===== config.mk =====
export PLATFORM = ihp-sg13g2
export DESIGN_NAME = sd_cmd_phy_flat
export DESIGN_NICKNAME = d
export VERILOG_FILES = /design/src/rtl/sd_cmd_pkg.sv /design/src/rtl/sd_cmd_phy_if.sv /design/src/rtl/sd_crc7.sv /design/src/rtl/sd_cmd_phy.sv /design/src/flat_wrapper.sv
export SDC_FILE = /design/constraint.sdc
export NUM_CORES = 1
export LEC_CHECK = 0
export ABC_AREA = 1
export BUFFER_PORTS_ARGS = -buffer_cell sg13g2_buf_2
export CORE_ASPECT_RATIO = 2
export CORE_UTILIZATION = 58
export DETAILED_ROUTE_END_ITERATION = 8
export GPL_TIMING_DRIVEN = 0
export PLACE_DENSITY_LB_ADDON = 0.25
export SLEW_MARGIN = 20
export SYNTH_ARGS = -nofsm -noshare
export SYNTH_HDL_FRONTEND = slang
export SYNTH_SLANG_ARGS = --single-unit
export TNS_END_PERCENT = 5

===== constraint.sdc =====
create_clock -name sd_clock -period 1.9 [get_ports sd_clock]
set_input_delay 0.57 -clock sd_clock [delete_from_list [all_inputs] [get_ports sd_clock]]
set_output_delay 0.57 -clock sd_clock [all_outputs]
set_load 0.005 [all_outputs]

===== src/rtl/sd_cmd_pkg.sv =====
// Shared constants, state encoding and the CRC7 step used by the SD CMD-line engine.
package sd_cmd_pkg;
  localparam logic [1:0] RESP_NONE      = 2'b00;
  localparam logic [1:0] RESP_R48       = 2'b01;
  localparam logic [1:0] RESP_R136      = 2'b10;
  localparam logic [1:0] RESP_R48_NOCRC = 2'b11;

  localparam int CMD_LEN  = 48;
  localparam int R48_LEN  = 48;
  localparam int R136_LEN = 136;
  localparam int CRC_LEN  = 40;

  localparam logic [6:0] CRC7_POLY = 7'h09;

  typedef enum logic [2:0] {S_IDLE, S_TX, S_RX_WAIT, S_RX, S_GAP} state_e;

  function automatic logic [6:0] crc7_step(input logic [6:0] crc, input logic b);
    return {crc[5:0], 1'b0} ^ ((b ^ crc[6]) ? CRC7_POLY : 7'h00);
  endfunction
endpackage


===== src/rtl/sd_cmd_phy_if.sv =====
// Command issue / status bundle between the register block (master) and the CMD engine (slave).
interface sd_cmd_phy_if;
  logic         start;
  logic [5:0]   cmd_index;
  logic [31:0]  cmd_arg;
  logic [1:0]   resp_type;
  logic         busy;
  logic         done;
  logic [127:0] resp;
  logic [5:0]   resp_index;
  logic         err_timeout;
  logic         err_crc;
  logic         err_index;
  logic         err_end;

  modport master (output start, cmd_index, cmd_arg, resp_type,
                  input  busy, done, resp, resp_index, err_timeout, err_crc, err_index, err_end);
  modport slave  (input  start, cmd_index, cmd_arg, resp_type,
                  output busy, done, resp, resp_index, err_timeout, err_crc, err_index, err_end);
endinterface


===== src/rtl/sd_crc7.sv =====
// Serial CRC7 (x^7+x^3+1), MSB first, init 0.
module sd_crc7
  import sd_cmd_pkg::*;
(
  input  logic       sd_clock,
  input  logic       reset,
  input  logic       clear,
  input  logic       enable,
  input  logic       bit_in,
  output logic [6:0] crc_out
);
  always_ff @(posedge sd_clock)
    if (!reset || clear) crc_out <= '0;
    else if (enable)     crc_out <= crc7_step(crc_out, bit_in);
endmodule


===== src/rtl/sd_cmd_phy.sv =====
// SD CMD-line engine: shifts out a CRC7-protected command, captures and checks the card response.
module sd_cmd_phy
  import sd_cmd_pkg::*;
#(
  parameter int NCR_TIMEOUT = 64,
  parameter int NCC_GAP     = 8
) (
  input  logic         sd_clock,
  input  logic         reset,
  sd_cmd_phy_if.slave  bus,
  input  logic         cmd_pin_in,
  output logic         cmd_pin_out,
  output logic         cmd_pin_oe
);
  localparam int WW = $clog2(NCR_TIMEOUT + 1);
  localparam int GW = $clog2(NCC_GAP);
  localparam logic [WW-1:0] WAIT_MAX  = WW'(NCR_TIMEOUT);
  localparam logic [GW-1:0] GAP_LAST  = GW'(NCC_GAP - 1);
  localparam logic [GW-1:0] GAP_DONE  = GW'(NCC_GAP - 2);
  localparam logic [5:0]    TX_LAST   = 6'(CMD_LEN - 1);
  localparam logic [5:0]    TX_CRC    = 6'(CRC_LEN - 1);
  localparam logic [7:0]    RX_CRC    = 8'(CRC_LEN);

  state_e        state;
  logic [5:0]    idx_q;
  logic [1:0]    type_q;
  logic [46:0]   tx_sr;
  logic [5:0]    tx_cnt;
  logic [WW-1:0] wait_cnt;
  logic [GW-1:0] gap_cnt;
  logic [7:0]    rx_cnt;
  logic [133:0]  rx_sr;
  logic [134:0]  rx_frame;
  logic [6:0]    crc_tx, crc_rx;
  logic [7:0]    rx_last_cnt;
  logic          rx_last;
  logic          unused_bits;

  logic         busy, done, err_timeout, err_crc, err_index, err_end;
  logic [127:0] resp;
  logic [5:0]   resp_index;

  // rx_frame[k] is frame bit k on the edge that samples the end bit
  assign rx_frame    = {rx_sr, cmd_pin_in};
  assign rx_last_cnt = (type_q == RESP_R136) ? 8'(R136_LEN - 1) : 8'(R48_LEN - 1);
  assign rx_last     = (state == S_RX) && (rx_cnt == rx_last_cnt);
  assign unused_bits = ^rx_frame[133:128];

  // The leading 0 (start bit) leaves a zero CRC unchanged, so clearing on that bit absorbs it.
  sd_crc7 u_crc_tx (
    .sd_clock (sd_clock), .reset (reset),
    .clear    (state == S_IDLE && bus.start),
    .enable   (state == S_TX && tx_cnt < TX_CRC),
    .bit_in   (tx_sr[46]),
    .crc_out  (crc_tx)
  );

  sd_crc7 u_crc_rx (
    .sd_clock (sd_clock), .reset (reset),
    .clear    (state == S_RX_WAIT && !cmd_pin_in),
    .enable   (state == S_RX && rx_cnt < RX_CRC),
    .bit_in   (cmd_pin_in),
    .crc_out  (crc_rx)
  );

  always_ff @(posedge sd_clock) begin
    if (!reset) begin
      state       <= S_IDLE;
      idx_q       <= '0;
      type_q      <= RESP_NONE;
      tx_sr       <= '0;
      tx_cnt      <= '0;
      wait_cnt    <= '0;
      gap_cnt     <= '0;
      rx_cnt      <= '0;
      rx_sr       <= '0;
      cmd_pin_out <= 1'b1;
      cmd_pin_oe  <= 1'b0;
      busy        <= 1'b0;
      done        <= 1'b0;
      resp        <= '0;
      resp_index  <= '0;
      err_timeout <= 1'b0;
      err_crc     <= 1'b0;
      err_index   <= 1'b0;
      err_end     <= 1'b0;
    end else begin
      done <= 1'b0;
      case (state)
        S_IDLE: if (bus.start) begin
          idx_q       <= bus.cmd_index;
          type_q      <= bus.resp_type;
          // bits after the leading 0; CRC slot is patched in at bit 40
          tx_sr       <= {1'b1, bus.cmd_index, bus.cmd_arg, 8'h01};
          tx_cnt      <= '0;
          cmd_pin_out <= 1'b0;
          cmd_pin_oe  <= 1'b1;
          busy        <= 1'b1;
          resp        <= '0;
          resp_index  <= '0;
          err_timeout <= 1'b0;
          err_crc     <= 1'b0;
          err_index   <= 1'b0;
          err_end     <= 1'b0;
          state       <= S_TX;
        end
        S_TX: if (tx_cnt == TX_LAST) begin
          cmd_pin_oe  <= 1'b0;
          cmd_pin_out <= 1'b1;
          wait_cnt    <= WW'(1);
          gap_cnt     <= '0;
          state       <= (type_q == RESP_NONE) ? S_GAP : S_RX_WAIT;
        end else begin
          tx_cnt <= tx_cnt + 1'b1;
          if (tx_cnt == TX_CRC) begin
            cmd_pin_out <= crc_tx[6];
            tx_sr       <= {crc_tx[5:0], 1'b1, 40'h0};
          end else begin
            cmd_pin_out <= tx_sr[46];
            tx_sr       <= {tx_sr[45:0], 1'b0};
          end
        end
        S_RX_WAIT: if (!cmd_pin_in) begin
          rx_sr  <= '0;
          rx_cnt <= 8'd1;
          state  <= S_RX;
        end else if (wait_cnt == WAIT_MAX) begin
          err_timeout <= 1'b1;
          gap_cnt     <= '0;
          state       <= S_GAP;
        end else begin
          wait_cnt <= wait_cnt + 1'b1;
        end
        S_RX: begin
          rx_sr <= rx_frame[133:0];
          if (rx_last) begin
            if (type_q == RESP_R136) begin
              resp    <= {8'h00, rx_frame[127:8]};
              err_end <= rx_frame[134] | ~rx_frame[0];
            end else begin
              resp       <= {96'h0, rx_frame[39:8]};
              resp_index <= rx_frame[45:40];
              err_end    <= rx_frame[46] | ~rx_frame[0];
              if (type_q == RESP_R48) begin
                err_crc   <= (crc_rx != rx_frame[7:1]);
                err_index <= (rx_frame[45:40] != idx_q);
              end
            end
            gap_cnt <= '0;
            state   <= S_GAP;
          end else begin
            rx_cnt <= rx_cnt + 1'b1;
          end
        end
        S_GAP: if (gap_cnt == GAP_LAST) begin
          busy  <= 1'b0;
          state <= S_IDLE;
        end else begin
          gap_cnt <= gap_cnt + 1'b1;
          done    <= (gap_cnt == GAP_DONE);
        end
        default: state <= S_IDLE;
      endcase
    end
  end

  assign bus.busy        = busy;
  assign bus.done        = done;
  assign bus.resp        = resp;
  assign bus.resp_index  = resp_index;
  assign bus.err_timeout = err_timeout;
  assign bus.err_crc     = err_crc;
  assign bus.err_index   = err_index;
  assign bus.err_end     = err_end;
endmodule

===== src/flat_wrapper.sv =====
// flat-port wrapper written by rule: the top's interface ports become plain ports
module sd_cmd_phy_flat import sd_cmd_pkg::*;
#(
  parameter int NCR_TIMEOUT = 64,
  parameter int NCC_GAP     = 8
)
  (sd_clock, reset, cmd_pin_in, cmd_pin_out, cmd_pin_oe, bus_start, bus_cmd_index, bus_cmd_arg, bus_resp_type, bus_busy, bus_done, bus_resp, bus_resp_index, bus_err_timeout, bus_err_crc, bus_err_index, bus_err_end);
  sd_cmd_phy_if bus_i ();
  input  logic sd_clock;
  input  logic reset;
  input  logic cmd_pin_in;
  output logic cmd_pin_out;
  output logic cmd_pin_oe;
  input wire logic [$bits(bus_i.start)-1:0] bus_start;
  input wire logic [$bits(bus_i.cmd_index)-1:0] bus_cmd_index;
  input wire logic [$bits(bus_i.cmd_arg)-1:0] bus_cmd_arg;
  input wire logic [$bits(bus_i.resp_type)-1:0] bus_resp_type;
  output wire logic [$bits(bus_i.busy)-1:0] bus_busy;
  output wire logic [$bits(bus_i.done)-1:0] bus_done;
  output wire logic [$bits(bus_i.resp)-1:0] bus_resp;
  output wire logic [$bits(bus_i.resp_index)-1:0] bus_resp_index;
  output wire logic [$bits(bus_i.err_timeout)-1:0] bus_err_timeout;
  output wire logic [$bits(bus_i.err_crc)-1:0] bus_err_crc;
  output wire logic [$bits(bus_i.err_index)-1:0] bus_err_index;
  output wire logic [$bits(bus_i.err_end)-1:0] bus_err_end;
  assign bus_i.start = bus_start;
  assign bus_i.cmd_index = bus_cmd_index;
  assign bus_i.cmd_arg = bus_cmd_arg;
  assign bus_i.resp_type = bus_resp_type;
  assign bus_busy = bus_i.busy;
  assign bus_done = bus_i.done;
  assign bus_resp = bus_i.resp;
  assign bus_resp_index = bus_i.resp_index;
  assign bus_err_timeout = bus_i.err_timeout;
  assign bus_err_crc = bus_i.err_crc;
  assign bus_err_index = bus_i.err_index;
  assign bus_err_end = bus_i.err_end;
  sd_cmd_phy #(.NCR_TIMEOUT(NCR_TIMEOUT), .NCC_GAP(NCC_GAP)) u_core (.sd_clock(sd_clock), .reset(reset), .bus(bus_i), .cmd_pin_in(cmd_pin_in), .cmd_pin_out(cmd_pin_out), .cmd_pin_oe(cmd_pin_oe));
endmodule

===== ihp-sg13g2_excerpts/config.mk =====
# From ihp-sg13g2/config.mk (excerpt)
# A value set with ?= is a default, which the design's own settings replace.
export DONT_USE_CELLS += \
sg13g2_lgcp_1 \
sg13g2_sighold \
sg13g2_slgcp_1 \
sg13g2_dfrbp_2
export CORE_MARGIN ?= 17.5
export PLACE_DENSITY ?= 0.65
export MIN_ROUTING_LAYER    ?= Metal2
export MAX_ROUTING_LAYER    ?= Metal5

===== ihp-sg13g2_excerpts/tech.lef =====
# From ihp-sg13g2/lef/sg13g2_tech.lef (excerpt)
LAYER Metal2
  TYPE ROUTING ;
  DIRECTION VERTICAL ;
  PITCH 0.48 ;
  WIDTH 0.20 ;
END Metal2
LAYER Metal3
  TYPE ROUTING ;
  DIRECTION HORIZONTAL ;
  PITCH 0.42 ;
  WIDTH 0.20 ;
END Metal3
LAYER Metal4
  TYPE ROUTING ;
  DIRECTION VERTICAL ;
  PITCH 0.48 ;
  WIDTH 0.20 ;
END Metal4
LAYER Metal5
  TYPE ROUTING ;
  DIRECTION HORIZONTAL ;
  PITCH 0.42 ;
  WIDTH 0.20 ;
END Metal5
# From ihp-sg13g2/lef/sg13g2_stdcell.lef (excerpt)
SITE CoreSite
  CLASS CORE ;
  SIZE 0.48 BY 3.78 ;
END CoreSite

===== ihp-sg13g2_excerpts/setRC.tcl =====
# From ihp-sg13g2/setRC.tcl (excerpt)
# kohm/um and pF/um, for estimates until the routed wires are extracted.
set_layer_rc -layer Metal2 -resistance 2.53519E-03 -capacitance 1.69121E-04
set_layer_rc -layer Metal3 -resistance 1.54329E-03 -capacitance 1.82832E-04
set_layer_rc -layer Metal4 -resistance 6.31424E-04 -capacitance 1.66454E-04
set_layer_rc -layer Metal5 -resistance 6.84051E-04 -capacitance 8.57431E-05
set_wire_rc -signal -resistance 2.07259E-03 -capacitance 1.73072E-04
set_wire_rc -clock -resistance 2.48603E-03 -capacitance 1.44812E-04

===== ihp-sg13g2_excerpts/cells.lib =====
/* Parts of the Liberty data used for synthesis and timing (excerpt, values as in the source).
   Cells: for some kinds of gate, the type with the most instances after synthesis of run 1. Some
   cells of the worst setup path after synthesis of run 1 are included. Delay tables are given for
   some arcs of that path, cut to the rows and columns near its slews and loads. Further tables are
   examples, with their first few index points only. Everything else is left out. */
/* ihp-sg13g2/lib/sg13g2_stdcell_typ_1p20V_25C.lib */
library (sg13g2_stdcell_typ_1p20V_25C) {
  delay_model : table_lookup;
  capacitive_load_unit (1,pf);
  leakage_power_unit : "1pW";
  time_unit : "1ns";
  voltage_unit : "1V";
  nom_temperature : 25;
  nom_voltage : 1.2;
  operating_conditions (sg13g2_stdcell_typ_1p20V_25C) {
    process : 1;
    temperature : 25;
    voltage : 1.2;
  }
  power_lut_template (POWER_7x7ds1) {
    variable_1 : input_transition_time;
    variable_2 : total_output_net_capacitance;
  }
  lu_table_template (TIMING_DELAY_7x7ds1) {
    variable_1 : input_net_transition;
    variable_2 : total_output_net_capacitance;
  }
  power_lut_template (passive_POWER_7x1ds1) {
    variable_1 : input_transition_time;
  }
  cell (sg13g2_a21oi_1) {
    area : 9.072;
    cell_leakage_power : 114.477;
    pin (Y) {
      direction : "output";
      function : "!((A1*A2)+B1)";
      internal_power () {
        related_pin : "B1";
        rise_power (POWER_7x7ds1) {
          index_1 ("0.0186, 0.0966, 0.174");
          index_2 ("0.001, 0.0234");
          values ( \
            "0.00220478, 0.00264468", \
            "0.00214634, 0.00240001", \
            "0.00229774, 0.00232475" \
          );
        }
      }
    }
    pin (A1) {
      direction : "input";
      capacitance : 0.00301392;
    }
    pin (A2) {
      direction : "input";
      capacitance : 0.00304949;
    }
    pin (B1) {
      direction : "input";
      capacitance : 0.00287829;
    }
  }
  cell (sg13g2_buf_16) {
    area : 45.36;
    pin (X) {
      direction : "output";
      function : "A";
      timing () {
        related_pin : "A";
        timing_sense : positive_unate;
        timing_type : combinational;
        cell_fall (TIMING_DELAY_7x7ds1) {
          index_1 ("0.0186, 0.0966");
          index_2 ("0.001, 0.3744, 0.624");
          values ( \
            "0.0631229, 0.12956, 0.165312", \
            "0.100157, 0.167888, 0.203552" \
          );
        }
      }
    }
    pin (A) {
      direction : "input";
      capacitance : 0.0170499;
    }
  }
  cell (sg13g2_buf_8) {
    area : 23.5872;
    pin (X) {
      direction : "output";
      function : "A";
      timing () {
        related_pin : "A";
        timing_sense : positive_unate;
        timing_type : combinational;
        cell_fall (TIMING_DELAY_7x7ds1) {
          index_1 ("0.0186, 0.0966");
          index_2 ("0.001, 0.1872");
          values ( \
            "0.0630408, 0.128584", \
            "0.100198, 0.166951" \
          );
        }
      }
    }
    pin (A) {
      direction : "input";
      capacitance : 0.00856578;
    }
  }
  cell (sg13g2_dfrbpq_1) {
    area : 48.9888;
    cell_leakage_power : 510.516;
    pin (Q) {
      direction : "output";
      function : "IQ";
    }
    pin (CLK) {
      direction : "input";
      capacitance : 0.00276968;
      internal_power () {
        rise_power (passive_POWER_7x1ds1) {
          index_1 ("0.0186, 0.0966");
          values ( \
            "0.0110468, 0.0106605" \
          );
        }
      }
    }
    pin (D) {
      direction : "input";
      capacitance : 0.00141962;
    }
    pin (RESET_B) {
      direction : "input";
      capacitance : 0.00508666;
    }
    ff (IQ,IQN) {
      clear : "RESET_B'";
      clocked_on : "CLK";
      next_state : "D";
    }
  }
  cell (sg13g2_inv_8) {
    area : 18.144;
    pin (Y) {
      direction : "output";
      function : "!(A)";
      timing () {
        related_pin : "A";
        timing_sense : negative_unate;
        timing_type : combinational;
        cell_fall (TIMING_DELAY_7x7ds1) {
          index_1 ("0.0186, 0.0966");
          index_2 ("0.001, 0.1872");
          values ( \
            "0.0159371, 0.0723144", \
            "0.0310848, 0.117886" \
          );
        }
      }
    }
    pin (A) {
      direction : "input";
      capacitance : 0.0224507;
    }
  }
  cell (sg13g2_nand2_1) {
    area : 7.2576;
    cell_leakage_power : 81.2456;
    pin (Y) {
      direction : "output";
      function : "!(A*B)";
    }
    pin (A) {
      direction : "input";
      capacitance : 0.00288593;
    }
    pin (B) {
      direction : "input";
      capacitance : 0.00297812;
    }
  }
  cell (sg13g2_nand2_2) {
    area : 10.8864;
    pin (Y) {
      direction : "output";
      function : "!(A*B)";
      timing () {
        related_pin : "B";
        timing_sense : negative_unate;
        timing_type : combinational;
        cell_rise (TIMING_DELAY_7x7ds1) {
          index_1 ("0.0186, 0.0966");
          index_2 ("0.001, 0.0468");
          values ( \
            "0.0246127, 0.0903247", \
            "0.0487727, 0.133504" \
          );
        }
      }
    }
    pin (A) {
      direction : "input";
      capacitance : 0.00559162;
    }
    pin (B) {
      direction : "input";
      capacitance : 0.00571313;
    }
  }
  cell (sg13g2_nor2_1) {
    area : 7.2576;
    cell_leakage_power : 82.9235;
    pin (Y) {
      direction : "output";
      function : "!(A+B)";
    }
    pin (A) {
      direction : "input";
      capacitance : 0.00304068;
    }
    pin (B) {
      direction : "input";
      capacitance : 0.00291906;
    }
  }
  cell (sg13g2_nor2_2) {
    area : 10.8864;
    pin (Y) {
      direction : "output";
      function : "!(A+B)";
      timing () {
        related_pin : "A";
        timing_sense : negative_unate;
        timing_type : combinational;
        cell_fall (TIMING_DELAY_7x7ds1) {
          index_1 ("0.0186, 0.0966");
          index_2 ("0.001, 0.0234, 0.039");
          values ( \
            "0.0236448, 0.0508169, 0.0683908", \
            "0.0488899, 0.091966, 0.11369" \
          );
        }
      }
    }
    pin (A) {
      direction : "input";
      capacitance : 0.00580332;
    }
    pin (B) {
      direction : "input";
      capacitance : 0.00560432;
    }
  }
  cell (sg13g2_o21ai_1) {
    area : 9.072;
    cell_leakage_power : 126.64;
    pin (Y) {
      direction : "output";
      function : "!((A1+A2)*B1)";
      timing () {
        related_pin : "A2";
        timing_sense : negative_unate;
        timing_type : combinational;
        cell_rise (TIMING_DELAY_7x7ds1) {
          index_1 ("0.0186, 0.0966, 0.174");
          index_2 ("0.001, 0.0234, 0.039");
          values ( \
            "0.0584838, 0.216364, 0.323736", \
            "0.0878974, 0.251992, 0.359716", \
            "0.108542, 0.286795, 0.394957" \
          );
        }
      }
    }
    pin (A1) {
      direction : "input";
      capacitance : 0.00337155;
    }
    pin (A2) {
      direction : "input";
      capacitance : 0.0033406;
    }
    pin (B1) {
      direction : "input";
      capacitance : 0.00320963;
    }
  }
}

Cells and area after synthesis of run 1, for the excerpt's cell types
Instances and area: dfrbpq_1 (number 364, area of all instances 17831.9 µm²); a21oi_1 (number 228, area of all instances 2068.4 µm²); nand2_1 (number 223, area of all instances 1618.4 µm²); nor2_1 (number 196, area of all instances 1422.5 µm²); o21ai_1 (number 112, area of all instances 1016.1 µm²); nor2_2 (number 56, area of all instances 609.6 µm²); buf_8 (number 16, area of all instances 377.4 µm²); buf_16 (number 7, area of all instances 317.5 µm²); nand2_2 (number 6, area of all instances 65.3 µm²); inv_8 (number 1, area of all instances 18.1 µm²); other types (23) (number 511, area of all instances 5083.2 µm²); total (number 1720, area of all instances 30428.5 µm²).

Cell delays on the worst setup path before layout of run 1
No wires, ideal clock.

Path kind: input -> register. Input arrival: 0.5700 ns.

Arcs: inv_1 (pins A -> Y, edge in and out fall -> rise, input transition 0.0000 ns, load 0.0088 pF, cell delay 0.0366 ns); nor2_2 (pins A -> Y, edge in and out rise -> fall, input transition 0.0402 ns, load 0.0084 pF, cell delay 0.0411 ns); buf_8 (pins A -> X, edge in and out fall -> fall, input transition 0.0282 ns, load 0.0229 pF, cell delay 0.0754 ns); nor2_1 (pins B -> Y, edge in and out fall -> rise, input transition 0.0245 ns, load 0.0058 pF, cell delay 0.0656 ns); inv_2 (pins A -> Y, edge in and out rise -> fall, input transition 0.0667 ns, load 0.0288 pF, cell delay 0.0714 ns); nand2_2 (pins B -> Y, edge in and out fall -> rise, input transition 0.0568 ns, load 0.0087 pF, cell delay 0.0491 ns); buf_8 (pins A -> X, edge in and out rise -> rise, input transition 0.0381 ns, load 0.0502 pF, cell delay 0.0846 ns); inv_8 (pins A -> Y, edge in and out rise -> fall, input transition 0.0389 ns, load 0.0456 pF, cell delay 0.0353 ns); buf_16 (pins A -> X, edge in and out fall -> fall, input transition 0.0268 ns, load 0.1131 pF, cell delay 0.0870 ns); buf_16 (pins A -> X, edge in and out fall -> fall, input transition 0.0371 ns, load 0.0315 pF, cell delay 0.0774 ns); o21ai_1 (pins A2 -> Y, edge in and out fall -> rise, input transition 0.0225 ns, load 0.0058 pF, cell delay 0.0940 ns); nor2b_2 (pins A -> Y, edge in and out rise -> fall, input transition 0.0947 ns, load 0.0014 pF, cell delay 0.0396 ns).

Arrival time: 1.3271 ns. Required time: 1.7807 ns. Setup slack: 0.4536 ns.

==> results by group, run 1 <==
Synthesis
  • Syn Inst Count: about 1,700
  • YS warnings: 1
  • Mapped Area: about 30,000 sq um
  • Top FF cell, synth: dfrbpq_1
  • Avg Cell Area, Syn: around 18 sq um
  • #FFs+latches synth: 364
  • Sequential element share of the synthesized area: 0.586
  • Synth unique cells: 33

Global route
  • Gr busiest metal: Metal2
  • Initial antenna violation count: 0
  • Metal4 Resource Use GR: 0.00945
  • Vias in the first global route: approximately 14,000
  • GRT Resource Usage Total: 0.122
  • Pin count of the biggest net entering global routing: 11
  • First-pass GRT wire length: 99,100 microns
  • Gr ovfl total: 0
  • Metal2 Resource Use GR: 0.356
  • GR Util Metal3: 0.147

Cells and area
  • Cell area after layout: roughly 39,000 sq um
  • Post-layout util: 0.744
  • Multi-input gate area: 10,500 sq um
  • Most frequent cells in the layout: 364 x tiehi, 362 x dfrbpq_1, 228 x a21oi_1
  • Synth-to-Final Area Change: 26.6%
  • Most common cell after layout, fill and taps aside: tiehi
  • Layout net count: about 2,500
  • Filler Cell Count: roughly 2,200
  • Diode count: 0
  • Reg area: roughly 18,000 sq um
  • Layout cell share with drive strength beyond 1: 0.189

Routing
  • First-pass DRT Iterations: 5
  • DRT iter0 DRCs: 882
  • Final ANT Viol Nets: 0
  • Post-route DRC: 0
  • Via count: about 14,000
  • Wire length on Metal3: ~23,000 microns
  • Routed len/inst: ~27 microns
  • Final WL: around 66,000 microns
  • Vias per std cell: 5.81
  • Metal4 WL: about 4400 microns
  • DRT Metal2 WL: approximately 38,000 microns

Place
  • DP Area: 35,600 sq um
  • DP HPWL: between 50,000 and 60,000 microns
  • Number of port buffers: roughly 180
  • GPL Wtd Cong: between 0.5 and 0.6

Worst setup path
  • Worst r2r src: u_core.state[1]$_SDFFE_PN0P_
  • Crit Path Category: reg2reg
  • Critical path data required time: 2.05 ns
  • Most used cell, CP: buf_8
  • Worst path slowest cell: dfrbpq_2
  • Buf+Inv Stages, Crit Path: 11
  • CP Max Fanout: 8
  • CP startpoint kind: register
  • Crit path DAT: ~2.0 ns
  • RR Endpoint: u_core.bus.resp[113]$_SDFFE_PN0P_
  • R2r worst-path depth: 19
  • Reg2reg setup slack: between 0.09 and 0.1 ns
  • CP endpoint kind: register
  • Critical path's top delay family: buffers and inverters
  • CP cell instances: buf_8, nand2_2, nor2_2, buf_8, nor2b_2, nand2_2, nand2_2, buf_8, buf_8, nand2_2, buf_8, buf_16, inv_8, buf_16, buf_16, buf_16, buf_8, o21ai_1, nor2b_2
  • Slowest stage delay, CP: between 0.15 and 0.2 ns

Floorplan
  • Core Box Area: ~52,000 sq um
  • Chip height: around 360 microns
  • Tap cells: 0
  • Die area: approximately 70,000 sq um
  • Row count: 85
  • IO Pins: 186
  • Die Wd: between 150 and 200 microns
  • Starting Density: 0.587

STA
  • Worst Skew: between 0.008 and 0.009 ns
  • Unrepaired setup endpoints after global routing: yes
  • FMAX: approximately 550 MHz
  • Fin crit share: 0.950
  • Worst Tran Pin Value: roughly 0.32 ns
  • Setup Viol. Count Final: 0
  • Final hold vios: 0
  • Max Slew Vio Count: 0
  • Max-fanout violation count: 0
  • Fin crit period: approximately 1.8 ns
  • Slew HR: 0.872

Pwr
  • Reg power frac: 0.480
  • VDD IR max: roughly 0.012 V
  • Power Density: slightly below 700 nW/um^2
  • Sw Pwr: 6.77 mW
  • Sw Ratio: 0.256
  • Clock Power Share: 0.250
  • Comb power frac: 0.270
  • Leak pwr: roughly 1100 nW
  • Internal Power: between 15 and 20 mW

Min path
  • HP Class: reg2reg
  • Worst Hold Path EP: u_core.rx_sr[37]$_SDFFE_PN0P_
  • Hold Crit Start: u_core.rx_sr[37]$_SDFFE_PN0P_
  • Hold Path Stages: 2

Clocking
  • CTS tree: built
  • CTS Hold Bufs: 0
  • H-Tree Depth: 3
  • Total CTS buffers: 55
  • CTS Sinks: ~360
  • Clock latency on the worst-skew pair: ~0.28 ns
  • Root buffer cell: buf_16
  • Worst-path clk slew: 0.02 ns
  • Clock buffer depth: 3

Status
  • Outcome: completed

Job
  • Max Cap Viol: 0
-- power groups by stage --
stage / clock network (mW) / registers, mW / logic (mW)
floorplan: 0 / 12.6 / 4.40
global placement: 0 / 12.7 / 6.03
finish: 6.60 / 12.7 / 7.15
CTS: 6.62 / 12.7 / 6.94
detailed placement: 0 / 12.8 / 6.71
global route: 6.88 / 12.8 / 7.77
-- Yosys cell counts (all sizes together), types with 3 or more instances --
cell type | instances | area share
a22oi | 116 | 0.041
o21ai | 112 | 0.033
inv | 61 | 0.012
a21oi | 228 | 0.068
nand3 | 19 | 0.0057
nor2b | 35 | 0.012
dfrbpq | 364 | 0.59
xor2 | 10 | 0.0048
nand4 | 7 | 0.0025
nand2 | 229 | 0.055
xnor2 | 3 | 0.0014
buf | 141 | 0.055
nor2 | 252 | 0.067
nor3 | 97 | 0.041
nand2b | 37 | 0.011
-- sequential cells by signal (all words and copies together), names as in the netlist, 2 cells and up --
name,cells
u_core.bus.resp,120
u_core.bus.resp_index,6
u_core.gap_cnt,3
u_core.idx_q,6
u_core.rx_cnt,8
u_core.rx_sr,134
u_core.state,3
u_core.tx_cnt,6
u_core.tx_sr,47
u_core.type_q,2
u_core.u_crc_rx.crc_out,7
u_core.u_crc_tx.crc_out,7
u_core.wait_cnt,7
-- worst reg2reg max path, stage by stage (launching register included) --
cell and delay [ns]:
dfrbpq_2 0.18, buf_8 0.08, nand2_2 0.08, nor2_2 0.11, buf_8 0.11, nor2b_2 0.11, nand2_2 0.07, nand2_2 0.05
buf_8 0.07, buf_8 0.08, nand2_2 0.05, buf_8 0.09, buf_16 0.08, inv_8 0.04, buf_16 0.07, buf_16 0.09
buf_16 0.08, buf_8 0.08, o21ai_1 0.09, nor2b_2 0.07
-- kinds of logic after synthesis --
kind of cell | after synthesis | synth area share
XOR/XNOR | 13 | 0.00620
buffers and inverters | 202 | 0.0672
flip-flops | 364 | 0.586
AO/OA/AOI/OAI | 459 | 0.144
other | 2 | 0.000477
AND/OR/NAND/NOR | 680 | 0.196
-- worst max-delay path by stage --
stage | startpoint | end | depth (start not counted)
detailed placement | u_core.state[2]$_SDFFE_PN0P_ | u_core.bus.resp[99]$_SDFFE_PN0P_ | 20
finish | u_core.state[1]$_SDFFE_PN0P_ | u_core.bus.resp[113]$_SDFFE_PN0P_ | 19
global route | u_core.state[1]$_SDFFE_PN0P_ | u_core.bus.resp[110]$_SDFFE_PN0P_ | 19
CTS | u_core.state[1]$_SDFFE_PN0P_ | u_core.bus.resp[113]$_SDFFE_PN0P_ | 20
global placement | reset | u_core.bus.resp[27]$_SDFFE_PN0P_ | 5
floorplan | bus_start | u_core.bus.resp[103]$_SDFFE_PN0P_ | 12
-- per-layer routing --
layer   vias to the layer above  share of wire
Metal1                     7236              -
Metal2                     6485           0.58
Metal5                        -        0.00053
Metal3                      543           0.35
Metal4                        8          0.067
-- timing repair --
action,CTS,global route
pin swaps,1,8
gates resized for setup,35,26
setup endpoints to repair,223,201
setup buffers,1,6
-- through the flow --
stage	setup TNS (ns)	setup WS [ns]	power (mW)	hold slack (ns)	std cells
floorplan	0	0.454	17.0	0.269	2090
global placement	-0.0261	-0.00930	18.7	0.273	2266
detailed placement	-117.74	-1.22	19.5	0.291	2391
CTS	-0.0175	-0.0109	26.2	0.298	2450
global route	-0.0201	-0.00931	27.4	0.314	2457
finish	0	0.0955	26.4	0.297	2457
-- area by class of cell --
| class | instances | share of cell area |
|---|---|---|
| flip-flops and latches | 364 | 0.463 |
| multi-input cells | 1152 | 0.274 |
| repair buffers | 310 | 0.0737 |
| tie cells | 372 | 0.0701 |
| clock buffers | 57 | 0.0671 |
| plain buffers | 140 | 0.0429 |
| inverters | 61 | 0.00960 |
| clock inverters | 1 | 0.000282 |
Note: power is estimated with default switching activity, not from simulation.
==> run 2, diff against run 1 <==
ABC_AREA = not set   (was 1)
==> results by group, run 2 <==
Worst setup path
  • RR Endpoint: u_core.bus.resp[117]$_SDFFE_PN0P_ (was u_core.bus.resp[113]$_SDFFE_PN0P_)
  • CP Capture Point: u_core.bus.resp[117]$_SDFFE_PN0P_ (was u_core.bus.resp[113]$_SDFFE_PN0P_)
  • Critical path data required time: 2.04 ns (was 2.05 ns)
  • CP Max Fanout: 8 (unchanged)
  • Worst r2r src: u_core.state[0]$_SDFFE_PN0P_ (was u_core.state[1]$_SDFFE_PN0P_)
  • R2r worst-path depth: 14 (was 19)
  • CP endpoint kind: register (unchanged)
  • Crit Path Category: reg2reg (unchanged)
  • Reg2reg setup slack: 0.07 ns (was 0.1 ns)
  • CP startpoint kind: register (unchanged)
  • Crit path DAT: 1.97 ns (was 1.95 ns)
  • Setup crit start: u_core.state[0]$_SDFFE_PN0P_ (was u_core.state[1]$_SDFFE_PN0P_)

Routing
  • Routed len/inst: 25.9 microns (was 26.8 microns)
  • DRT Metal2 WL: 35,100 microns (was 38,300 microns)
  • Post-route DRC: 0 (unchanged)
  • Vias per std cell: 5.75 (was 5.81)
  • First-pass DRT Iterations: 5 (unchanged)
  • Metal4 WL: 2780 microns (was 4440 microns)
  • Final ANT Viol Nets: 0 (unchanged)
  • Final WL: 61,200 microns (was 65,800 microns)
  • Wire length on Metal3: 23,300 microns (was 23,100 microns)
  • DRT iter0 DRCs: 875 (was 882)
  • Via count: 13,600 (was 14,300)

Global route
  • Pin count of the biggest net entering global routing: 11 (unchanged)
  • Initial antenna violation count: 0 (unchanged)
  • GRT Resource Usage Total: 0.116 (was 0.122)
  • Vias in the first global route: 13,400 (was 13,800)
  • Gr ovfl total: 0 (unchanged)
  • First-pass GRT wire length: 93,300 microns (was 99,100 microns)

STA
  • Fin crit period: 1.83 ns (was 1.80 ns)
  • Final hold vios: 0 (unchanged)
  • Final Worst Setup Slack: 0.0678 ns (was 0.0955 ns)
  • Slew HR: 0.878 (was 0.872)
  • Worst Tran Pin Value: 0.305 ns (was 0.320 ns)
  • Max-fanout violation count: 0 (unchanged)
  • FMAX: 546 MHz (was 554 MHz)
  • Worst Skew: 0.0105 ns (was 0.00888 ns)
  • Setup tns final: 0 ns (unchanged)
  • Max Slew Vio Count: 0 (unchanged)
  • Setup Viol. Count Final: 0 (unchanged)
  • Fin crit share: 0.964 (was 0.950)

Synthesis
  • #FFs+latches synth: 364 (unchanged)
  • Most common cell in the netlist: dfrbpq_1 (unchanged)
  • Cell taking the most area after synthesis: dfrbpq_1 (unchanged)
  • Sequential element share of the synthesized area: 0.604 (was 0.586)
  • Mapped Area: 29,500 sq um (was 30,400 sq um)
  • Synth area leaders: dfrbpq_1 60%, a21oi_1 5.8%, a22oi_1 5.2% (was dfrbpq_1 59%, a21oi_1 6.8%, nand2_1 5.3%)
  • Avg Cell Area, Syn: 18.1 sq um (was 17.7 sq um)
  • Post-synth top area share: 0.604 (was 0.586)
  • YS warnings: 1 (unchanged)
  • Synth cell count leaders: 364 x dfrbpq_1, 208 x nor2_1, 190 x a21oi_1 (was 364 x dfrbpq_1, 228 x a21oi_1, 223 x nand2_1)
  • Top FF cell, synth: dfrbpq_1 (unchanged)
  • Synth unique cells: 38 (was 33)
  • Syn Inst Count: 1,626 (was 1,720)

Status
  • Outcome: completed (unchanged)

Clocking
  • CTS tree: built (unchanged)
  • Worst-path clk slew: 0.02 ns (about the same)
  • CTS Hold Bufs: 0 (unchanged)
  • H-Tree Depth: 3 (unchanged)
  • CTS Sinks: 364 (unchanged)
  • Total CTS buffers: 55 (unchanged)
  • Clock buffer depth: 3 (unchanged)
  • Root buffer cell: buf_16 (unchanged)
  • Clock latency on the worst-skew pair: 0.28 ns (about the same)

Pwr
  • Power Density: 544 nW/um^2 (was 686 nW/um^2)
  • VDD IR max: 0.00702 V (was 0.0117 V)
  • Leak pwr: 1050 nW (was 1090 nW)

Cells and area
  • Most frequent cells in the layout: 364 x tiehi, 363 x dfrbpq_1, 222 x buf_2 (was 364 x tiehi, 362 x dfrbpq_1, 228 x a21oi_1)
  • Layout net count: 2,406 (was 2,500)
  • Reg with most FFs: u_core.rx_sr (unchanged)
  • Max reg flops: 134 (unchanged)
  • Layout cell share with drive strength beyond 1: 0.141 (was 0.189)
  • Diode count: 0 (unchanged)
  • Largest regs: u_core.rx_sr x134, u_core.bus.resp x120, u_core.tx_sr x47 (unchanged)
  • Most common cell after layout, fill and taps aside: tiehi (unchanged)
  • Synth-to-Final Area Change: 27.0% (was 26.6%)

Min path
  • HP Class: reg2reg (unchanged)

Place
  • GPL Wtd Cong: 0.532 (was 0.509)
  • DP Worst Slack: -0.290 ns (was -1.22 ns)
  • Number of port buffers: 175 (was 176)
  • DP HPWL: 48,300 microns (was 51,800 microns)

Floorplan
  • Chip height: 354 microns (was 359 microns)
  • Core Box Area: 50,400 sq um (was 51,800 sq um)
  • Die Wd: 194 microns (was 197 microns)
  • Tap cells: 0 (unchanged)
  • IO Pins: 186 (unchanged)
  • Die area: 68,800 sq um (was 70,700 sq um)
  • Row count: 84 (was 85)
  • Starting Density: 0.585 (was 0.587)

Job
  • Max Cap Viol: 0 (unchanged)
run 2: cell types whose count changed after synthesis, moves of 40 or more:
cell,before,now
inv_1,51,11
o21ai_1,112,55
nand2_1,223,180
nor3_2,52,1
nor2_2,56,3
nand3_1,19,146
run 2: how the worst min path moves through the flow:
stage | from | endpoint | cells after the start
after floorplan | u_core.bus.resp_index[0]$_SDFFE_PN0P_ | u_core.bus.resp_index[0]$_SDFFE_PN0P_ | 2
after global placement | u_core.bus.resp_index[2]$_SDFFE_PN0P_ | u_core.bus.resp_index[2]$_SDFFE_PN0P_ | 2
after detailed placement | u_core.bus.resp_index[1]$_SDFFE_PN0P_ | u_core.bus.resp_index[1]$_SDFFE_PN0P_ | 2
after CTS | u_core.bus.resp_index[1]$_SDFFE_PN0P_ | u_core.bus.resp_index[1]$_SDFFE_PN0P_ | 2
after global routing | u_core.bus.resp_index[1]$_SDFFE_PN0P_ | u_core.bus.resp_index[1]$_SDFFE_PN0P_ | 2
final | u_core.bus.resp_index[1]$_SDFFE_PN0P_ | u_core.bus.resp_index[1]$_SDFFE_PN0P_ | 2
run 2: cell families (layout without fill, tap and decap cells):
kind of cell           after synthesis  in the layout  synth area share
AND/OR/NAND/NOR                    645            645             0.179
AO/OA/AOI/OAI                      393            393             0.130
flip-flops                         364            364             0.604
buffers and inverters              171            538            0.0579
XOR/XNOR                            30             30            0.0148
multiplexers                        21             21            0.0130
other                                2            372          0.000492
run 2: critical path: stages (launching register included):
cell,delay (ns)
dfrbpq_2,0.20
buf_16,0.07
buf_4,0.11
nand3b_1,0.11
buf_4,0.11
or4_1,0.21
a21o_1,0.13
nand2_1,0.06
buf_8,0.09
buf_16,0.07
buf_4,0.12
buf_8,0.09
buf_4,0.10
nand3_1,0.12
a21oi_1,0.10
run 2: per-stage QoR:
| step | hold slack, ns | power (mW) | instance area, sq um | std cells | util |
|---|---|---|---|---|---|
| finish | 0.286 | 20.4 | 37500 | 2363 | 0.743 |
| global route | 0.299 | 21.0 | 37500 | 2363 | 0.743 |
| CTS | 0.287 | 20.3 | 37300 | 2353 | 0.740 |
| detailed placement | 0.280 | 13.8 | 34700 | 2295 | 0.687 |
| global placement | 0.276 | 13.5 | 33800 | 2171 | 0.670 |
| floorplan | 0.272 | 12.9 | 32200 | 1996 | - |
run 2: final cells by class:
type	count	area, sq um
sequential	364	17800
fill	2184	13000
multi-input combinational	1089	9970
tie	372	2700
timing repair buffer	309	2660
clock buffer	57	2590
buffer	160	1660
inverter	11	59.9
clock inverter	1	10.9
run 2: power by group:
| group | internal (mW) | total [mW] | switching [mW] |
|---|---|---|---|
| logic | 1.03 | 2.63 | 1.61 |
| registers | 11.0 | 11.2 | 0.179 |
| clock network | 4.36 | 6.57 | 2.21 |
| total | 16.4 | 20.4 | 3.99 |
run 2: repair_timing:
| action | CTS | global route |
|---|---|---|
| hold endpoints to repair | 0 | 0 |
| gates resized for setup | 17 | 18 |
| pin swaps | 0 | 5 |
| setup endpoints to repair | 87 | 124 |
| setup buffers | 0 | 4 |
run 2: layer usage:
metal   share of wire  GRT usage  vias up
Metal5              0          0        -
Metal4          0.045    0.00498        0
Metal3           0.38      0.153      413
Metal2           0.57      0.325     6108
Metal1              -          -     7072
==> run 3, diff against run 2 <==
SYNTH_HIERARCHICAL = 1   (was not set)
==> results by group, run 3 <==
Synthesis
  • Mapped Area: 29,900 sq um (was 29,500 sq um)
  • Most common cell in the netlist: dfrbpq_1 (unchanged)
  • Synth cell count leaders: 364 x dfrbpq_1, 227 x nor2_1, 179 x nand2_1 (was 364 x dfrbpq_1, 208 x nor2_1, 190 x a21oi_1)
  • Synth unique cells: 41 (was 38)
  • #FFs+latches synth: 364 (unchanged)
  • Syn Inst Count: 1,632 (was 1,626)
  • YS warnings: 6 (was 1)
  • Post-synth top area share: 0.597 (was 0.604)
  • Avg Cell Area, Syn: 18.3 sq um (was 18.1 sq um)
  • Sequential element share of the synthesized area: 0.597 (was 0.604)
  • Cell taking the most area after synthesis: dfrbpq_1 (unchanged)
  • Top FF cell, synth: dfrbpq_1 (unchanged)
  • Synth area leaders: dfrbpq_1 60%, a22oi_1 6.1%, nor2_1 5.5% (was dfrbpq_1 60%, a21oi_1 5.8%, a22oi_1 5.2%)

Clocking
  • Clock latency on the worst-skew pair: 0.27 ns (was 0.28 ns)
  • H-Tree Depth: 3 (unchanged)
  • Root buffer cell: buf_16 (unchanged)
  • CTS tree: built (unchanged)
  • CTS Sinks: 364 (unchanged)
  • CTS Hold Bufs: 0 (unchanged)
  • Total CTS buffers: 55 (unchanged)
  • Clock buffer depth: 3 (unchanged)
  • Worst-path clk slew: 0.02 ns (about the same)

Routing
  • DRT Metal2 WL: 34,800 microns (was 35,100 microns)
  • Wire length on Metal3: 22,300 microns (was 23,300 microns)
  • Metal4 WL: 4310 microns (was 2780 microns)
  • Post-route DRC: 0 (unchanged)
  • First-pass DRT Iterations: 5 (unchanged)
  • DRT iter0 DRCs: 864 (was 875)
  • Final ANT Viol Nets: 0 (unchanged)
  • Final WL: 61,400 microns (was 61,200 microns)
  • Routed len/inst: 25.9 microns (about the same)
  • Via count: 13,900 (was 13,600)
  • Vias per std cell: 5.86 (was 5.75)

Worst setup path
  • Most used cell, CP: buf_8 (was buf_4)
  • Crit Path Category: reg2reg (unchanged)
  • CP cell instances: buf_8, buf_2, nand2b_2, nor2_2, buf_8, and2_1, a21o_2, buf_8, buf_16, buf_8, buf_16, buf_2, nand3_1, a21oi_1 (was buf_16, buf_4, nand3b_1, buf_4, or4_1, a21o_1, nand2_1, buf_8, buf_16, buf_4, buf_8, buf_4, nand3_1, a21oi_1)
  • Worst path slowest cell: dfrbpq_1 (was or4_1)
  • Critical path data required time: 2.04 ns (about the same)
  • R2r worst-path depth: 14 (unchanged)
  • CP endpoint kind: register (unchanged)
  • CP startpoint kind: register (unchanged)
  • Slowest stage delay, CP: 0.19 ns (was 0.21 ns)
  • Crit path DAT: 1.94 ns (was 1.97 ns)
  • CP Max Fanout: 8 (unchanged)

Pwr
  • Leak pwr: 1040 nW (was 1050 nW)
  • VDD IR max: 0.00606 V (was 0.00702 V)
  • Clock Power Share: 0.350 (was 0.322)
  • Sw Pwr: 3.16 mW (was 3.99 mW)
  • Internal Power: 15.6 mW (was 16.4 mW)
  • Power Density: 494 nW/um^2 (was 544 nW/um^2)
  • Sw Ratio: 0.169 (was 0.196)
  • Comb power frac: 0.081 (was 0.129)
  • Reg power frac: 0.569 (was 0.548)
  • Total design power: 18.7 mW (was 20.4 mW)

STA
  • Max-fanout violation count: 0 (unchanged)
  • Worst Tran Pin Value: 0.335 ns (was 0.305 ns)
  • Unrepaired setup endpoints after global routing: no
  • Final hold vios: 0 (unchanged)
  • Setup tns final: 0 ns (unchanged)
  • Setup Viol. Count Final: 0 (unchanged)
  • Slew HR: 0.867 (was 0.878)
  • Fin crit period: 1.81 ns (was 1.83 ns)
  • FMAX: 554 MHz (was 546 MHz)
  • Worst Skew: 0.00565 ns (was 0.0105 ns)
  • Max Slew Vio Count: 0 (unchanged)
  • Fin crit share: 0.950 (was 0.964)

Global route
  • Pin count of the biggest net entering global routing: 11 (unchanged)
  • Initial antenna violation count: 0 (unchanged)
  • Gr busiest metal: Metal2 (unchanged)
  • Vias in the first global route: 13,600 (was 13,400)
  • Metal2 Resource Use GR: 0.323 (was 0.325)
  • Metal4 Resource Use GR: 0.0130 (was 0.00498)
  • GRT Resource Usage Total: 0.115 (was 0.116)
  • GR Util Metal3: 0.147 (was 0.153)
  • First-pass GRT wire length: 94,300 microns (was 93,300 microns)
  • Gr ovfl total: 0 (unchanged)

Cells and area
  • Layout cell share with drive strength beyond 1: 0.156 (was 0.141)
  • Filler Cell Count: 2,192 (was 2,184)
  • Most frequent cells in the layout: 364 x dfrbpq_1, 364 x tiehi, 236 x buf_2 (was 364 x tiehi, 363 x dfrbpq_1, 222 x buf_2)
  • Max reg flops: 134 (unchanged)
  • Largest regs: u_core/rx_sr x134, u_core/bus.resp x120, u_core/tx_sr x47 (was u_core.rx_sr x134, u_core.bus.resp x120, u_core.tx_sr x47)
  • Non-Filler Instances: 2,375 (was 2,363)
  • Layout net count: 2,418 (was 2,406)
  • Diode count: 0 (unchanged)
  • Reg with most FFs: u_core/rx_sr (was u_core.rx_sr)
  • Synth-to-Final Area Change: 26.8% (was 27.0%)
  • Cell area after layout: 37,900 sq um (was 37,500 sq um)

Floorplan
  • IO Pins: 186 (unchanged)
  • Starting Density: 0.589 (was 0.585)
  • Row count: 84 (unchanged)
  • Chip height: 356 microns (was 354 microns)
  • Die area: 69,600 sq um (was 68,800 sq um)
  • Die Wd: 196 microns (was 194 microns)
  • Tap cells: 0 (unchanged)
  • Core Box Area: 50,800 sq um (was 50,400 sq um)

Status
  • Outcome: completed (unchanged)

Job
  • Max Cap Viol: 0 (unchanged)

Place
  • GPL Wtd Cong: 0.514 (was 0.532)
  • Placed cells: 2,307 (was 2,295)
  • DP Area: 35,100 sq um (was 34,700 sq um)
  • Number of port buffers: 177 (was 175)
  • DP HPWL: 48,200 microns (was 48,300 microns)

Min path
  • Hold Path Stages: 2 (unchanged)
  • HP Class: reg2reg (unchanged)
run 3: changes by cell type after synthesis, sizes merged, moves of 25 or more:
cell | before | now
a221oi | 4 | 32
a21oi | 190 | 165
nand3 | 146 | 116
a22oi | 141 | 169
o21ai | 55 | 30
nor3 | 41 | 12
run 3: per-stage QoR:
| stage | utilization | worst slack, ns | hold WS (ns) |
|---|---|---|---|
| 2_1_floorplan | - | 0.477 | 0.269 |
| 3_3_place_gp | 0.673 | 0.0693 | 0.282 |
| 6_report | 0.747 | 0.0948 | 0.291 |
| 3_5_place_dp | 0.692 | -0.546 | 0.286 |
| 5_1_grt | 0.747 | 0.00269 | 0.302 |
| 4_1_cts | 0.745 | 0.00676 | 0.294 |
run 3: logic make-up after synthesis:
family	count (synthesis)	share of synthesized area
compound gates	412	0.143
mux	2	0.00121
other cells	4	0.000971
simple gates	646	0.181
xor+xnor	20	0.00971
flops	364	0.597
buf+inv	184	0.0673
run 3: path summary, 6_finish.rpt:
kind | from | endpoint | slack, ns
hold reg to reg | u_core/bus.resp[73]$_SDFFE_PN0P_ | u_core/bus.resp[73]$_SDFFE_PN0P_ | 0.29
setup reg to reg | u_core/state[2]$_SDFFE_PN0P_ | u_core/bus.resp[115]$_SDFFE_PN0P_ | 0.09
setup / recovery | u_core/state[2]$_SDFFE_PN0P_ | u_core/bus.resp[115]$_SDFFE_PN0P_ | 0.09
hold / removal | u_core/bus.resp[73]$_SDFFE_PN0P_ | u_core/bus.resp[73]$_SDFFE_PN0P_ | 0.29
run 3: what timing repair did:
item | CTS | global route
pin swaps | 1 | 2
gates resized for setup | 23 | 18
endpoints found under the setup margin | 187 | 165
setup buffers | 0 | 6
run 3: routing by layer:
layer / share of wire / vias to the layer above
Metal2: 0.57 / 6305
Metal5: 0.00055 / -
Metal4: 0.070 / 2
Metal3: 0.36 / 452
Metal1: - / 7147
run 3: final cells by class:
| type | instances | area [sq um] | share of cell area |
|---|---|---|---|
| repair buffers | 317 | 2710 | 0.0715 |
| multi-input cells | 1080 | 10000 | 0.265 |
| inverters | 20 | 114 | 0.00302 |
| clock buffers | 57 | 2590 | 0.0682 |
| tie cells | 372 | 2700 | 0.0712 |
| flip-flops and latches | 364 | 17800 | 0.470 |
| clock inverters | 1 | 10.9 | 0.000287 |
| plain buffers | 164 | 1920 | 0.0507 |
run 3: power by group through the flow:
stage | clock network [mW] | registers [mW] | logic, mW
after floorplan | 0 | 10.7 | 0.987
after global placement | 0 | 10.7 | 1.28
after detailed placement | 0 | 10.7 | 1.46
after CTS | 6.60 | 10.7 | 1.48
after global routing | 6.85 | 10.7 | 1.66
final | 6.56 | 10.7 | 1.52
run 3: critical path, delay by kind of cell, from the launching register on:
| family | cells | cell delay (ns) |
|---|---|---|
| flip-flops | 1 | 0.19 |
| AO/OA/AOI/OAI | 2 | 0.23 |
| AND/OR/NAND/NOR | 4 | 0.47 |
| buffers and inverters | 8 | 0.76 |
